### src/rtl/cpu_ctrl_if.sv
// Handshake and strobe bundle between the CPU control sequencer and its datapath/memories.
interface cpu_ctrl_if #(
    parameter int unsigned OP_W  = 3,
    parameter int unsigned RET_W = 16
);
    logic [OP_W-1:0]  opcode;
    logic             ins_ready;
    logic             da_ready;
    logic             is_zero;
    logic             resume;

    logic             pc_en;
    logic             pc_load;
    logic             mem_ins_en;
    logic             mem_da_en;
    logic             mem_da_we;
    logic             acc_load;
    logic             acc_ctrl;
    logic             halt;
    logic             illegal_op;
    logic             bus_err;
    logic [4:0]       state;
    logic [RET_W-1:0] retired;

    modport slave (
        input  opcode, ins_ready, da_ready, is_zero, resume,
        output pc_en, pc_load, mem_ins_en, mem_da_en, mem_da_we,
               acc_load, acc_ctrl, halt, illegal_op, bus_err, state, retired
    );

    modport master (
        output opcode, ins_ready, da_ready, is_zero, resume,
        input  pc_en, pc_load, mem_ins_en, mem_da_en, mem_da_we,
               acc_load, acc_ctrl, halt, illegal_op, bus_err, state, retired
    );
endinterface

### src/rtl/cpu_ctrl_seq.sv
// Multi-cycle CPU control sequencer: FETCH/DECODE/EXEC/WB/HALTED with memory-wait
// timeouts, sticky error flags and a retired-instruction counter.
module cpu_ctrl_seq #(
    parameter int unsigned OP_W     = 3,
    parameter int unsigned WAIT_MAX = 15,
    parameter int unsigned RET_W    = 16
) (
    input  logic       clk,
    input  logic       rst,
    cpu_ctrl_if.slave  bus
);
    localparam int unsigned CNT_W = 8;

    typedef enum logic [4:0] {
        S_FETCH  = 5'b00001,
        S_DECODE = 5'b00010,
        S_EXEC   = 5'b00100,
        S_WB     = 5'b01000,
        S_HALTED = 5'b10000
    } state_t;

    typedef enum logic [2:0] {
        OP_HLT = 3'd0,
        OP_SKZ = 3'd1,
        OP_ADD = 3'd2,
        OP_AND = 3'd3,
        OP_XOR = 3'd4,
        OP_LDA = 3'd5,
        OP_STO = 3'd6,
        OP_JMP = 3'd7
    } op_t;

    state_t           state_q, state_d;
    logic [OP_W-1:0]  ir_q;
    logic [CNT_W-1:0] wait_q, wait_d;
    logic [RET_W-1:0] retired_q;
    logic             illegal_q, bus_err_q;
    logic             set_illegal, set_bus_err;
    logic             ir_illegal;
    logic             is_mem_op;
    logic             wait_expired;
    op_t              op;

    assign op           = op_t'(ir_q[2:0]);
    assign is_mem_op    = op inside {OP_ADD, OP_AND, OP_XOR, OP_LDA, OP_STO};
    assign wait_expired = (wait_q == CNT_W'(WAIT_MAX - 1));

    // Opcode values above 7 only exist when the opcode is wider than 3 bits.
    if (OP_W > 3) begin : g_wide_op
        assign ir_illegal = |ir_q[OP_W-1:3];
    end else begin : g_narrow_op
        assign ir_illegal = 1'b0;
    end

    // State register, IR capture, wait counter, sticky flags and retire counter.
    always_ff @(posedge clk) begin
        if (rst) begin
            state_q   <= S_FETCH;
            ir_q      <= '0;
            wait_q    <= '0;
            retired_q <= '0;
            illegal_q <= 1'b0;
            bus_err_q <= 1'b0;
        end else begin
            state_q <= state_d;
            wait_q  <= wait_d;
            if (state_q == S_FETCH && state_d == S_DECODE) begin
                ir_q <= bus.opcode;
            end
            if (state_q == S_WB) begin
                retired_q <= retired_q + RET_W'(1);
            end
            if (set_illegal) begin
                illegal_q <= 1'b1;
            end
            if (set_bus_err) begin
                bus_err_q <= 1'b1;
            end
        end
    end

    // Next-state and Moore output decode.
    always_comb begin
        state_d        = state_q;
        wait_d         = '0;
        set_illegal    = 1'b0;
        set_bus_err    = 1'b0;
        bus.pc_en      = 1'b0;
        bus.pc_load    = 1'b0;
        bus.mem_ins_en = 1'b0;
        bus.mem_da_en  = 1'b0;
        bus.mem_da_we  = 1'b0;
        bus.acc_load   = 1'b0;
        bus.acc_ctrl   = 1'b0;
        bus.halt       = 1'b0;

        case (state_q)
            S_FETCH: begin
                bus.mem_ins_en = 1'b1;
                if (bus.ins_ready) begin
                    state_d = S_DECODE;
                end else if (wait_expired) begin
                    state_d     = S_HALTED;
                    set_bus_err = 1'b1;
                end
            end
            S_DECODE: begin
                bus.pc_en = 1'b1;
                if (ir_illegal) begin
                    state_d     = S_HALTED;
                    set_illegal = 1'b1;
                end else if (op == OP_HLT) begin
                    state_d = S_HALTED;
                end else begin
                    state_d = S_EXEC;
                end
            end
            S_EXEC: begin
                if (is_mem_op) begin
                    bus.mem_da_en = 1'b1;
                    bus.mem_da_we = (op == OP_STO);
                    if (bus.da_ready) begin
                        state_d = S_WB;
                    end else if (wait_expired) begin
                        state_d     = S_HALTED;
                        set_bus_err = 1'b1;
                    end
                end else begin
                    bus.pc_load = (op == OP_JMP);
                    bus.pc_en   = (op == OP_SKZ) && bus.is_zero;
                    state_d     = S_WB;
                end
            end
            S_WB: begin
                bus.acc_load = op inside {OP_ADD, OP_AND, OP_XOR, OP_LDA};
                bus.acc_ctrl = (op == OP_LDA);
                state_d      = S_FETCH;
            end
            S_HALTED: begin
                bus.halt = 1'b1;
                if (bus.resume && !illegal_q && !bus_err_q) begin
                    state_d = S_FETCH;
                end
            end
            default: begin
                state_d = S_FETCH;
            end
        endcase

        // Count only while parked in a waiting state; any transition restarts it.
        if (state_d == state_q && (state_q == S_FETCH || state_q == S_EXEC)) begin
            wait_d = wait_q + CNT_W'(1);
        end

        // Strobes are forced off for as long as reset is held.
        if (rst) begin
            bus.pc_en      = 1'b0;
            bus.pc_load    = 1'b0;
            bus.mem_ins_en = 1'b0;
            bus.mem_da_en  = 1'b0;
            bus.mem_da_we  = 1'b0;
            bus.acc_load   = 1'b0;
            bus.acc_ctrl   = 1'b0;
        end
    end

    assign bus.state      = state_q;
    assign bus.retired    = retired_q;
    assign bus.illegal_op = illegal_q;
    assign bus.bus_err    = bus_err_q;
endmodule

### src/flat_wrapper.sv
// flat-port wrapper written by rule: the top's interface ports become plain ports
module cpu_ctrl_seq_flat 
#(
    parameter int unsigned OP_W     = 3,
    parameter int unsigned WAIT_MAX = 15,
    parameter int unsigned RET_W    = 16
)
  (clk, rst, bus_opcode, bus_ins_ready, bus_da_ready, bus_is_zero, bus_resume, bus_pc_en, bus_pc_load, bus_mem_ins_en, bus_mem_da_en, bus_mem_da_we, bus_acc_load, bus_acc_ctrl, bus_halt, bus_illegal_op, bus_bus_err, bus_state, bus_retired);
  cpu_ctrl_if #(.OP_W(OP_W), .RET_W(RET_W)) bus_i ();
  input  logic clk;
  input  logic rst;
  input wire logic [$bits(bus_i.opcode)-1:0] bus_opcode;
  input wire logic [$bits(bus_i.ins_ready)-1:0] bus_ins_ready;
  input wire logic [$bits(bus_i.da_ready)-1:0] bus_da_ready;
  input wire logic [$bits(bus_i.is_zero)-1:0] bus_is_zero;
  input wire logic [$bits(bus_i.resume)-1:0] bus_resume;
  output wire logic [$bits(bus_i.pc_en)-1:0] bus_pc_en;
  output wire logic [$bits(bus_i.pc_load)-1:0] bus_pc_load;
  output wire logic [$bits(bus_i.mem_ins_en)-1:0] bus_mem_ins_en;
  output wire logic [$bits(bus_i.mem_da_en)-1:0] bus_mem_da_en;
  output wire logic [$bits(bus_i.mem_da_we)-1:0] bus_mem_da_we;
  output wire logic [$bits(bus_i.acc_load)-1:0] bus_acc_load;
  output wire logic [$bits(bus_i.acc_ctrl)-1:0] bus_acc_ctrl;
  output wire logic [$bits(bus_i.halt)-1:0] bus_halt;
  output wire logic [$bits(bus_i.illegal_op)-1:0] bus_illegal_op;
  output wire logic [$bits(bus_i.bus_err)-1:0] bus_bus_err;
  output wire logic [$bits(bus_i.state)-1:0] bus_state;
  output wire logic [$bits(bus_i.retired)-1:0] bus_retired;
  assign bus_i.opcode = bus_opcode;
  assign bus_i.ins_ready = bus_ins_ready;
  assign bus_i.da_ready = bus_da_ready;
  assign bus_i.is_zero = bus_is_zero;
  assign bus_i.resume = bus_resume;
  assign bus_pc_en = bus_i.pc_en;
  assign bus_pc_load = bus_i.pc_load;
  assign bus_mem_ins_en = bus_i.mem_ins_en;
  assign bus_mem_da_en = bus_i.mem_da_en;
  assign bus_mem_da_we = bus_i.mem_da_we;
  assign bus_acc_load = bus_i.acc_load;
  assign bus_acc_ctrl = bus_i.acc_ctrl;
  assign bus_halt = bus_i.halt;
  assign bus_illegal_op = bus_i.illegal_op;
  assign bus_bus_err = bus_i.bus_err;
  assign bus_state = bus_i.state;
  assign bus_retired = bus_i.retired;
  cpu_ctrl_seq #(.OP_W(OP_W), .WAIT_MAX(WAIT_MAX), .RET_W(RET_W)) u_core (.clk(clk), .rst(rst), .bus(bus_i));
endmodule
### config.mk
export PLATFORM = asap7
export DESIGN_NAME = cpu_ctrl_seq_flat
export DESIGN_NICKNAME = d
export VERILOG_FILES = /design/src/rtl/cpu_ctrl_if.sv /design/src/rtl/cpu_ctrl_seq.sv /design/src/flat_wrapper.sv
export SDC_FILE = /design/constraint.sdc
export NUM_CORES = 1
export LEC_CHECK = 0
export BUFFER_PORTS_ARGS = -buffer_cell BUFx2_ASAP7_75t_R
export CAP_MARGIN = 40
export CORE_ASPECT_RATIO = 0.6
export CORE_MARGIN = 1
export CORE_UTILIZATION = 38
export CORNER = BC
export DETAILED_ROUTE_END_ITERATION = 8
export HOLD_SLACK_MARGIN = 2.0
export PLACE_DENSITY = 0.64
export RECOVER_POWER = 25
export SKIP_CTS_REPAIR_TIMING = 1
export SLEW_MARGIN = 20
export SYNTH_ARGS = -nofsm -noshare
export SYNTH_HDL_FRONTEND = slang
export SYNTH_SLANG_ARGS = --single-unit
### constraint.sdc
# times in ps, capacitances in fF
create_clock -name clk -period 510 [get_ports clk]
set_clock_uncertainty 15 [all_clocks]
set_input_delay 153 -clock clk [delete_from_list [all_inputs] [get_ports clk]]
set_output_delay 153 -clock clk [all_outputs]
set_load 5 [all_outputs]
After elaboration in Yosys (flattened, before gate mapping)
Index checks and enable logic that the tools add are counted.

Register bits: 33. Bits of input ports: 9. Output and inout port bits: 31. Word-level logic and storage cells: 64.

Add/sub/neg operators: 2. Equal/unequal tests: 15. Mux-type cells: 31. Bitwise logic cells: 1. Reduce and logical (&&, ||, !) cells: 10.

Operator list (number): 5-bit two-way mux (6); 1-bit two-way mux (22); 5-bit one-hot mux with 4 select lines (1); 16-bit by 1-bit adder with 16-bit output (second input constant) (1); 3-bit == test (second input constant) (4); 5-bit by 2-bit == test with 1-bit output (second input constant) (2); 8-bit by 1-bit adder with 8-bit output (second input constant) (1); 8-bit by 4-bit == test with 1-bit output (second input constant) (1); 3-bit by 2-bit == test with 1-bit output (second input constant) (2); 5-bit by 1-bit == test with 1-bit output (second input constant) (1); 5-bit by 3-bit == test with 1-bit output (second input constant) (1); 5-bit by 4-bit == test with 1-bit output (second input constant) (1); 5-bit == test (1); 5-bit == test (second input constant) (1); 5-bit nonzero test (1); 1-bit logical AND (4); 1-bit one-hot mux with 2 select lines (2); 4-bit nonzero test (1); 3-bit by 1-bit == test with 1-bit output (second input constant) (1); 3-bit logical NOT (1); 2-bit OR reduction (1); 1-bit logical NOT (1); 1-bit logical OR (1); 1-bit inverter (1).

Longest topological paths before layout
Gate-level depths: netlist of run 1.

Depth in word-level cells: 9. Depth in mapped cells: 7. Mapped depth without buffers: 5.

Least setup slack after synthesis of run 1
OpenSTA, ideal clock, no wires.

Path type: in2out. Start: input rst. End: output bus_pc_load. Data arrival time: 239.9 ps. Required time: 342.0 ps. Setup slack: 102.1 ps. Stages on the path: 4. Path buffers: 1. Cells stage by stage: BUFx2 OR3x1 OR3x1 INVx1.

Longest elaborated chain between the ends: 1.

Ends and longest elaborated chain: from (decl) (RTL line flat_wrapper.sv:11) `input logic rst;`; 1-bit two-way mux (RTL line cpu_ctrl_seq.sv:156) `if (rst) begin`; to (decl) (RTL line flat_wrapper.sv:18) `output wire logic [$bits(bus_i.pc_load)-1:0] bus_pc_load;`.

Every way passes these cells.

Worst setup path in the final report of run 1
Same ends and word-level chain as after synthesis.

==> impl_results.md, run 1 <==
* Crit Path Category: in -> out
* Initial Utilization at 0.397
* Least-Margin Pin Slew at 72.9 ps
* Row count at 23
* Final antenna-violating net count at 0
* Share of layout cells above drive strength 1 at 0.377
* First-pass GRT wire length at 819 um
* Seq. cell area at 9.62 um^2
* Start of the worst register-to-register path: u_core.bus.state[0]
* Worst skew pair latency at 41 ps
* Crit Path Max Fanout at 11
* Critical Path End Type: primary output
* Simple-Gate Fraction of Synth Area at 0.361
* Fill count at 354
* Die Y-Extent at 8.46 um
* Max frequency at 2380 MHz
* Startpoint Class: input port
* GRT Util Overall at 0.0607
* CTS root buf: BUFx4
* Final Critical Period at 421 ps
* CTS Buf Count at 5
* P_leak at 0.0193 uW
* H-tree Lvls at 2
* Io pins at 40
* Outcome: complete, no violations
* Register area share after synthesis at 0.365
* Vias in the first global route at 1,727
* DR vias at 1,931
* WL final at 510 um
* GR Overflow Total at 0
* GPL Wtd Cong at 0.535
* Core region area at 66.4 um^2
* Worst path required time at 342 ps
* Area post-placement at 29.5 um^2
* P&R area growth vs syn at 15.9%
* Clk buf depth at 2
* Fin crit share at 0.825
* Pins over their slew limit at 0
* DR iter-0 viols at 34
* Maximum VDD drop at 4160 uV
* Worst EP arrival at 253 ps
* Crit path from: rst
* Yosys cell types at 33
* HP Start: u_core.bus.bus_err
* # setup viols final at 0
* Design Area, Final at 30.6 um^2
* Remaining routing DRC violations at 0
* Hold Vio Cnt, Final at 0
* Largest family of logic cells by synthesized area: simple AND/OR/NAND/NOR gates
* Clk sinks at 33
* MaxCap Viol Count at 0
* Setup tns final at 0 ps
* Die Wd at 12.8 um
* Most common cell in the netlist: DFFHQNx1
* N_diodes at 0
* Rel. slew slack at 0.772
* Xor/xnor share of the synthesized area at 0.0917
* Die ar. at 108 um^2
* Post-Syn Nets at 221
* WL per Instance at 1.74 um
* Ys Warns at 1
* Largest net degree at the start of global routing at 20
* Post-Syn Area at 26.4 um^2
* DPL Wire Length at 408 um
* Most frequent cells after synthesis: DFFHQNx1 (33), INVx1 (29), NAND2x1 (14), OR3x1 (14), AND2x2 (13)
* Post-synthesis async set-or-reset flop share at 0
* Worst-path clk slew at 16 ps
* Yosys reg bits at 33
* Area contributors post-synth: DFFHQNx1 (36%), XNOR2x2 (6.1%), INVx1 (4.8%)
* Post-synth top area share at 0.365
* IO Port Bufs at 38
* CTS tree: done
* Yosys top cell by area: DFFHQNx1
* Post-synthesis compound-gate area fraction at 0.0845
* Multi-input logic area at 14.2 um^2
* Syn_area_per_cell at 0.124 um^2
* Hold Path Class: reg -> reg
* Drt first pass iters at 3
* Tot Pwr at 242 uW
* Adder-cell area share of the yosys netlist at 0
* Final nets at 255
* Vias per cell at 6.59
* Main synth FF type: DFFHQNx1
* Pwr per Cell Area at 7900 nW/um^2
* RSZ-0062 raised after global routing: no
* Gate Count Post-Synth at 212
-- final timing paths --
| path | end | slack [ps] | cells after the start |
|---|---|---|---|
| worst min register to register | u_core.bus.bus_err | 24 | 1 |
| worst min-delay path | u_core.bus.bus_err | 24 | 1 |
| worst max-delay path | bus_pc_load | 89 | 5 |
| worst max register to register | u_core.bus.retired[12] | 274 | 5 |
-- power by group --
group	internal, uW	switching [uW]	total, uW
clock	54.5	35.1	89.6
combinational	18.7	20.7	39.5
sequential	103	9.77	113
-- cells by family after synthesis --
logic type / count (synthesis)
and+or+nand+nor: 99
buffers and inverters: 44
DFF: 33
AOI/OAI and AO/OA: 20
xor gates and xnor gates: 15
other: 1
-- per-layer routing --
| layer | global-route usage | share of wire | wire [um] | up-vias |
|---|---|---|---|---|
| M4 | 0.0258 | 0.10 | 52 | 25 |
| M5 | 0.0190 | 0.035 | 18 | 0 |
| M6 | 0 | 0 | 0 | 0 |
| M3 | 0.0902 | 0.35 | 179 | 108 |
| M2 | 0.164 | 0.51 | 260 | 1009 |
| M7 | 0 | 0 | 0 | - |
| M1 | - | - | - | 789 |
-- final cells by class --
type                    count  area share
flip-flops and latches     33       0.315
well taps                  46      0.0439
clock buffers               8      0.0357
multi-input cells         134       0.464
tie cells                   1     0.00143
inverters                  32      0.0477
repair buffers             39      0.0929
-- worst max-delay path: stages --
cell and delay (ps):
BUFx2 24, OR3x1 27, OR3x1 21, INVx1 6, BUFx2 19
-- layout by cell type (no fill, tap or decap), types with 5 or more instances in the layout --
cell type  netlist  layout
AND3x1          10      10
OAI21x1          6       6
AND5x1           7       7
OR2x2            5       5
OR4x1            9       9
XNOR2x2         10      10
BUFx2            6      41
DFFHQNx1        33      33
AND2x2          13      13
BUFx4            0       5
OR5x1            8       8
NOR2x1           6       6
OR3x1           14      14
AND4x1           7       7
NAND2x1         14      14
INVx1           29      29
-- through the flow --
stage	setup slack (ps)	cells	hold WS, ps	utilization
after global routing	85.2	293	25.7	0.461
after floorplan	102	212	22.5	-
final	89.1	293	24.2	0.461
after CTS	88.3	293	24.6	0.461
after detailed placement	88.5	285	24.4	0.444
after global placement	90.5	285	23.9	0.444
-- state kept, by name (all words and copies together) (netlist names) --
register            count
u_core.bus.retired     16
u_core.wait_q           8
u_core.bus.state        5
u_core.ir_q             3
u_core.bus.bus_err      1
Note: power is estimated with default switching activity, not from simulation.
==> run 2: changes to the inputs <==
- ABC_AREA: unset -> 1
- PLACE_DENSITY: 0.64 -> 0.63
- clock period: 510 -> 440 ps (I/O delays scaled with it)
==> run 2 against run 1 <==
  * Combinational power increased by 9.6%
  * Global-route usage decreased by 0.24 points
  * Critical path depth is the same
  * Register-to-register slack got worse by 72 ps
  * First-iteration DRC count shrank 5.9%
  * Non-clock buffer count is 1 higher
  * Via count is 0.47% higher
  * Area after synthesis is 10% higher
  * Design area increased by 12%
  * Sequential cell count did not move
  * Critical endpoint is now bus_acc_ctrl
  * Largest power group is now the clock network
==> impl_results.md, run 2 <==
* M3 Routed Length at 200 um (was 179 um)
* Worst-path clk slew at 17 ps (was 16 ps)
* Final antenna-violating net count at 0 (unchanged)
* Post-synth top area share at 0.331 (was 0.365)
* Clk sinks at 33 (unchanged)
* Reg2reg path depth at 8 (was 5)
* Top layer in use: M5 (unchanged)
* CTS tree: done (unchanged)
* Fill count at 410 (was 354)
* M4 WL post-DR at 41 um (was 52 um)
* Largest net degree at the start of global routing at 14 (was 20)
* CTS Buf Count at 5 (unchanged)
* Rel. slew slack at 0.765 (was 0.772)
* Worst setup margin at 52.0 ps (was 89.1 ps)
* Pre-CTS setup slack at 70.6 ps (was 88.5 ps)
* Maximum VDD drop at 4580 uV (was 4160 uV)
* Most frequent cells in the layout: NOR2x1 (40), BUFx2 (39), DFFHQNx1 (33), INVx1 (32), NAND2x1 (27) (was BUFx2 (41), DFFHQNx1 (33), INVx1 (29), OR3x1 (14), NAND2x1 (14))
* Remaining routing DRC violations at 0 (unchanged)
* Post-synthesis compound-gate area fraction at 0.144 (was 0.0845)
* Vias per cell at 5.81 (was 6.59)
* Outcome: complete, no violations (unchanged)
* Most frequent cells after synthesis: NOR2x1 (38), DFFHQNx1 (33), INVx1 (30) (was DFFHQNx1 (33), INVx1 (29), NAND2x1 (14), OR3x1 (14), AND2x2 (13))
* Io pins at 40 (unchanged)
* WL final at 527 um (was 510 um)
* Most common cell in the netlist: NOR2x1 (was DFFHQNx1)
* Hold Vio Cnt, Final at 0 (unchanged)
* Die Y-Extent at 8.78 um (was 8.46 um)
* Setup tns final at 0 ps (unchanged)
* Register area share after synthesis at 0.331 (was 0.365)
* Worst path required time at 293 ps (was 342 ps)
* Gate Count Post-Synth at 243 (was 212)
* Max FFs per register at 16 (unchanged)
* Max frequency at 2580 MHz
* RSZ-0062 raised after global routing: no (unchanged)
* Worst EP arrival at 241 ps (was 253 ps)
* Post-Syn Nets at 252 (was 221)
* IO Port Bufs at 38 (unchanged)
* P&R area growth vs syn at 17.5% (was 15.9%)
* Die Wd at 13.3 um (was 12.8 um)
* Fin crit share at 0.882
* Pwr per Cell Area at 8630 nW/um^2 (was 7900 nW/um^2)
* Adder-cell area share of the yosys netlist at 0 (unchanged)
* First-pass GRT wire length at 842 um (was 819 um)
* Hold Path Class: reg -> reg (unchanged)
* H-tree Lvls at 2 (unchanged)
* DR vias at 1,940 (was 1,931)
* R2r setup slk at 202 ps (was 274 ps)
* Post-synthesis async set-or-reset flop share at 0 (unchanged)
* Initial Utilization at 0.400 (was 0.397)
* GRT Util Overall at 0.0583 (was 0.0607)
* Crit path capture: bus_acc_ctrl (was bus_pc_load)
* Crit Path Max Fanout at 7 (was 11)
* Ys Warns at 1 (unchanged)
* Core region area at 72.8 um^2 (was 66.4 um^2)
* P_leak at 0.0215 uW (was 0.0193 uW)
* Die ar. at 117 um^2 (was 108 um^2)
* Final Critical Period at 388 ps
* Share of layout cells above drive strength 1 at 0.339 (was 0.377)
* Commonest non-fill, non-tap cell in the layout: NOR2x1 (was BUFx2)
* Yosys reg bits at 33 (unchanged)
* Largest family of logic cells by synthesized area: simple AND/OR/NAND/NOR gates (unchanged)
* Area post-placement at 33.0 um^2 (was 29.5 um^2)
* GPL Wtd Cong at 0.588 (was 0.535)
* Area contributors post-synth: DFFHQNx1 (33%), NOR2x1 (11%), NAND2x1 (7.8%) (was DFFHQNx1 (36%), XNOR2x2 (6.1%), INVx1 (4.8%))
* FF-to-FF End: u_core.wait_q[7] (was u_core.bus.retired[12])
* DPL Wire Length at 431 um (was 408 um)
* Least-Margin Pin Slew at 75.1 ps (was 72.9 ps)
* Drt first pass iters at 3 (unchanged)
* Worst skew pair latency at 41 ps (about the same)
* Vias in the first global route at 1,794 (was 1,727)
* WL per Instance at 1.58 um (was 1.74 um)
* Main synth FF type: DFFHQNx1 (unchanged)
* Syn_area_per_cell at 0.120 um^2 (was 0.124 um^2)
* # setup viols final at 0 (unchanged)
* Final nets at 294 (was 255)
* Crit Path Category: reg -> out (was in -> out)
* Critical Path End Type: primary output (unchanged)
* GR Overflow Total at 0 (unchanged)
* Post-Syn Area at 29.1 um^2 (was 26.4 um^2)
* Start of the worst register-to-register path: u_core.bus.state[0] (unchanged)
* MaxCap Viol Count at 0 (unchanged)
* Row count at 24 (was 23)
* Design Area, Final at 34.2 um^2 (was 30.6 um^2)
* Simple-Gate Fraction of Synth Area at 0.406 (was 0.361)
* Xor/xnor share of the synthesized area at 0.0331 (was 0.0917)
* WL M2 at 262 um (was 260 um)
* Crit path from: u_core.bus.state[0] (was rst)
* Yosys top cell by area: DFFHQNx1 (unchanged)
* CTS root buf: BUFx4 (unchanged)
* N_diodes at 0 (unchanged)
* Clk buf depth at 2 (unchanged)
* Yosys cell types at 32 (was 33)
* Seq. cell area at 9.62 um^2 (unchanged)
* DR iter-0 viols at 32 (was 34)
* Startpoint Class: flop (was input port)
* Multi-input logic area at 16.8 um^2 (was 14.2 um^2)
* Pins over their slew limit at 0 (unchanged)
==> run 2: per-layer routing <==
layer | vias to the layer above | GRT usage
M4 | 33 | 0.0303
M6 | 0 | 0
M1 | 840 | -
M3 | 69 | 0.0864
M5 | 0 | 0.0211
M7 | - | 0
M2 | 998 | 0.151
==> run 2: cells by family (layout without fill, tap and decap cells) <==
logic type                Yosys count  after routing
buffers and inverters              45             88
other                               1              1
DFF                                33             33
AOI/OAI and AO/OA                  38             38
and+or+nand+nor                   120            120
xor gates and xnor gates            6              6
==> run 2: through the flow <==
| step | std cells | hold slack (ps) | util | power, uW |
|---|---|---|---|---|
| final | 334 | 24.7 | 0.470 | 295 |
| after global routing | 334 | 26.4 | 0.470 | 303 |
| after detailed placement | 326 | 25.3 | 0.453 | 170 |
| after CTS | 334 | 25.6 | 0.473 | 297 |
| after global placement | 326 | 24.9 | 0.453 | 171 |
| after floorplan | 243 | 22.6 | - | 165 |
==> run 2: worst min path at each step <==
stage / start / to / cells after the start
finish: u_core.bus.retired[3] / u_core.bus.retired[3] / 1
global route: u_core.bus.retired[3] / u_core.bus.retired[3] / 1
CTS: u_core.bus.bus_err / u_core.bus.bus_err / 1
detailed placement: u_core.bus.retired[3] / u_core.bus.retired[3] / 1
global placement: u_core.bus.retired[3] / u_core.bus.retired[3] / 1
floorplan: u_core.bus.bus_err / u_core.bus.bus_err / 1
==> run 2: layout make-up <==
type,instances,share of cell area
clock buffers,8,0.0414
inverters,40,0.0580
multi-input cells,164,0.491
flip-flops and latches,33,0.282
well taps,48,0.0410
tie cells,1,0.00128
repair buffers,40,0.0858
==> run 2: power by group <==
group / internal (uW) / total, uW / switching (uW)
combinational: 16.2 / 43.3 / 27.1
clock: 87.8 / 129 / 41.6
sequential: 117 / 122 / 5.39
==> run 2: critical path: stages (launching register included) <==
cell and delay, ps:
DFFHQNx1 69, NAND2x2 11, OR4x1 36, INVx1 31, AND4x1 29, BUFx2 20
==> run 3: changes to the inputs <==
- PLACE_DENSITY: 0.63 -> 0.66
- clock period: 440 -> 315 ps (I/O delays scaled with it)
==> run 3 against run 2 <==
  * Critical path depth is 1 higher
  * Worst setup slack got worse by 46 ps
  * Clock power shrank 20%
  * Critical endpoint is now bus_pc_en
  * Final cell count rose by 2.1%
  * Via count rose by 4.4%
  * Clock-buffer cell count down 1
==> impl_results.md, run 3 (synthesis gave the netlist of run 2 again) <==
* Design Area, Final at 34.4 um^2 (was 34.2 um^2)
* Fill count at 410 (unchanged)
* GPL Wtd Cong at 0.539 (was 0.588)
* P_int at 238 uW (was 221 uW)
* Sw Ratio at 0.296 (was 0.251)
* CTS tree: done (unchanged)
* Row count at 24 (unchanged)
* Vias in the first global route at 1,900 (was 1,794)
* Max FFs per register at 16 (unchanged)
* Critical Path End Type: primary output (unchanged)
* Hold Path Class: reg -> reg (unchanged)
* Switching power at 100 uW (was 74.0 uW)
* Area post-placement at 33.4 um^2 (was 33.0 um^2)
* Worst path required time at 206 ps (was 293 ps)
* Maximum VDD drop at 3830 uV (was 4580 uV)
* Io pins at 40 (unchanged)
* Final nets at 302 (was 294)
* GR Overflow Total at 0 (unchanged)
* Fin crit share at 0.981
* Core region area at 72.8 um^2 (unchanged)
* Drt first pass iters at 2 (was 3)
* Crit Path Category: reg -> out (unchanged)
* Rel. slew slack at 0.792 (was 0.765)
* # setup viols final at 0 (unchanged)
* Remaining routing DRC violations at 0 (unchanged)
* P_leak at 0.0219 uW (was 0.0215 uW)
* N_diodes at 0 (unchanged)
* Least-Margin Pin Slew at 66.5 ps (was 75.1 ps)
* Final Critical Period at 309 ps
* Outcome: complete, no violations (unchanged)
* Die ar. at 117 um^2 (unchanged)
* MaxCap Viol Count at 0 (unchanged)
* Part of the power in registers at 0.497 (was 0.415)
* IO Port Bufs at 38 (unchanged)
* GRT Util Overall at 0.0586 (was 0.0583)
* Clk buf depth at 2 (unchanged)
* Tot Pwr at 339 uW (was 295 uW)
* Vias per cell at 5.94 (was 5.81)
* Pins over their slew limit at 0 (unchanged)
* Max frequency at 3240 MHz
* DR iter-0 viols at 14 (was 32)
* Worst-path clk slew at 15 ps (was 17 ps)
* Hold Vio Cnt, Final at 0 (unchanged)
* DR vias at 2,026 (was 1,940)
* Share of layout cells above drive strength 1 at 0.382 (was 0.339)
* Worst EP arrival at 200 ps (was 241 ps)
* Worst skew pair latency at 40 ps (was 41 ps)
* WL final at 526 um (was 527 um)
* Clock Power Share at 0.305 (was 0.439)
* Pwr per Cell Area at 9840 nW/um^2 (was 8630 nW/um^2)
* CTS root buf: BUFx4 (unchanged)
* Crit Path Max Fanout at 4 (was 7)
* Die Wd at 13.3 um (unchanged)
* Initial Utilization at 0.400 (unchanged)
* Largest net degree at the start of global routing at 11 (was 14)
* Hold_ws at 23.8 ps (was 24.7 ps)
* First-pass GRT wire length at 862 um (was 842 um)
* CTS Buf Count at 5 (unchanged)
* Clk sinks at 33 (unchanged)
* H-tree Lvls at 2 (unchanged)
* WL per Instance at 1.54 um (was 1.58 um)
* Final antenna-violating net count at 0 (unchanged)
* Combinational share of power at 0.198 (was 0.147)
* Die Y-Extent at 8.78 um (unchanged)
* Most frequent cells in the layout: BUFx2 (40), NOR2x1 (38), DFFHQNx1 (31), INVx1 (30), NAND2x1 (26) (was NOR2x1 (40), BUFx2 (39), DFFHQNx1 (33), INVx1 (32), NAND2x1 (27))
* P&R area growth vs syn at 18.3% (was 17.5%)
* RSZ-0062 raised after global routing: yes (was no)
* Commonest non-fill, non-tap cell in the layout: BUFx2 (was NOR2x1)
* DPL Wire Length at 443 um (was 431 um)
* Startpoint Class: flop (unchanged)
## run 3: cell types whose count changed in the layout (fill, tap and decap cells not counted), moves of 2 or more
cell      delta
DFFHQNx1     -2
BUFx3        +8
NOR2x2       +2
BUFx12       -2
DFFHQNx2     +2
INVx1        -2
NOR2x1       -2
## run 3: layout make-up
type	instances	area, um^2	share of cell area
multi-input combinational	164	17.0	0.493
sequential	33	9.65	0.280
timing repair buffer	48	3.63	0.105
inverter	40	2.03	0.0589
tap	48	1.40	0.0407
clock buffer	7	0.700	0.0203
tie	1	0.0437	0.00127
## run 3: final timing paths
kind | start | endpoint | slack [ps] | cells after the start
worst max-delay path | u_core.bus.state[1] | bus_pc_en | 6 | 6
worst min-delay path | u_core.bus.bus_err | u_core.bus.bus_err | 24 | 1
worst max register to register | u_core.bus.state[1] | u_core.wait_q[0] | 89 | 9
worst min register to register | u_core.bus.bus_err | u_core.bus.bus_err | 24 | 1
## run 3: worst max-delay path, stage by stage (launching register included)
cell and delay, ps:
DFFHQNx1 45, BUFx3 23, NAND3x1 20, NOR2x1 19, AND4x1 15, OA21x2 16, BUFx2 19
## run 3: metrics by stage
stage          setup WS, ps  utilization  instances  setup TNS (ps)
6_report               6.00        0.473        341               0
5_1_grt              -0.583        0.473        341          -0.683
4_1_cts               -7.54        0.469        338           -15.8
3_5_place_dp           16.4        0.459        331               0
3_3_place_gp           16.4        0.459        331               0
2_1_floorplan          4.16            -        243               0
## run 3: power groups by stage
| stage | Sequential [uW] | Clock (uW) | Combinational (uW) |
|---|---|---|---|
| 4_1_cts | 169 | 104 | 66.1 |
| 3_3_place_gp | 174 | 0 | 65.8 |
| 6_report | 168 | 103 | 67.0 |
| 5_1_grt | 169 | 109 | 70.1 |
| 2_1_floorplan | 174 | 0 | 56.2 |
| 3_5_place_dp | 174 | 0 | 65.8 |
## run 3: metal layers
layer	GRT usage	share of wire	wire length (um)	vias up
M1	-	-	-	855
M2	0.144	0.48	253	1062
M3	0.0967	0.40	211	76
M4	0.0286	0.074	39	33
M5	0.0189	0.042	22	0
M6	0	0	0	0
M7	0	0	0	-
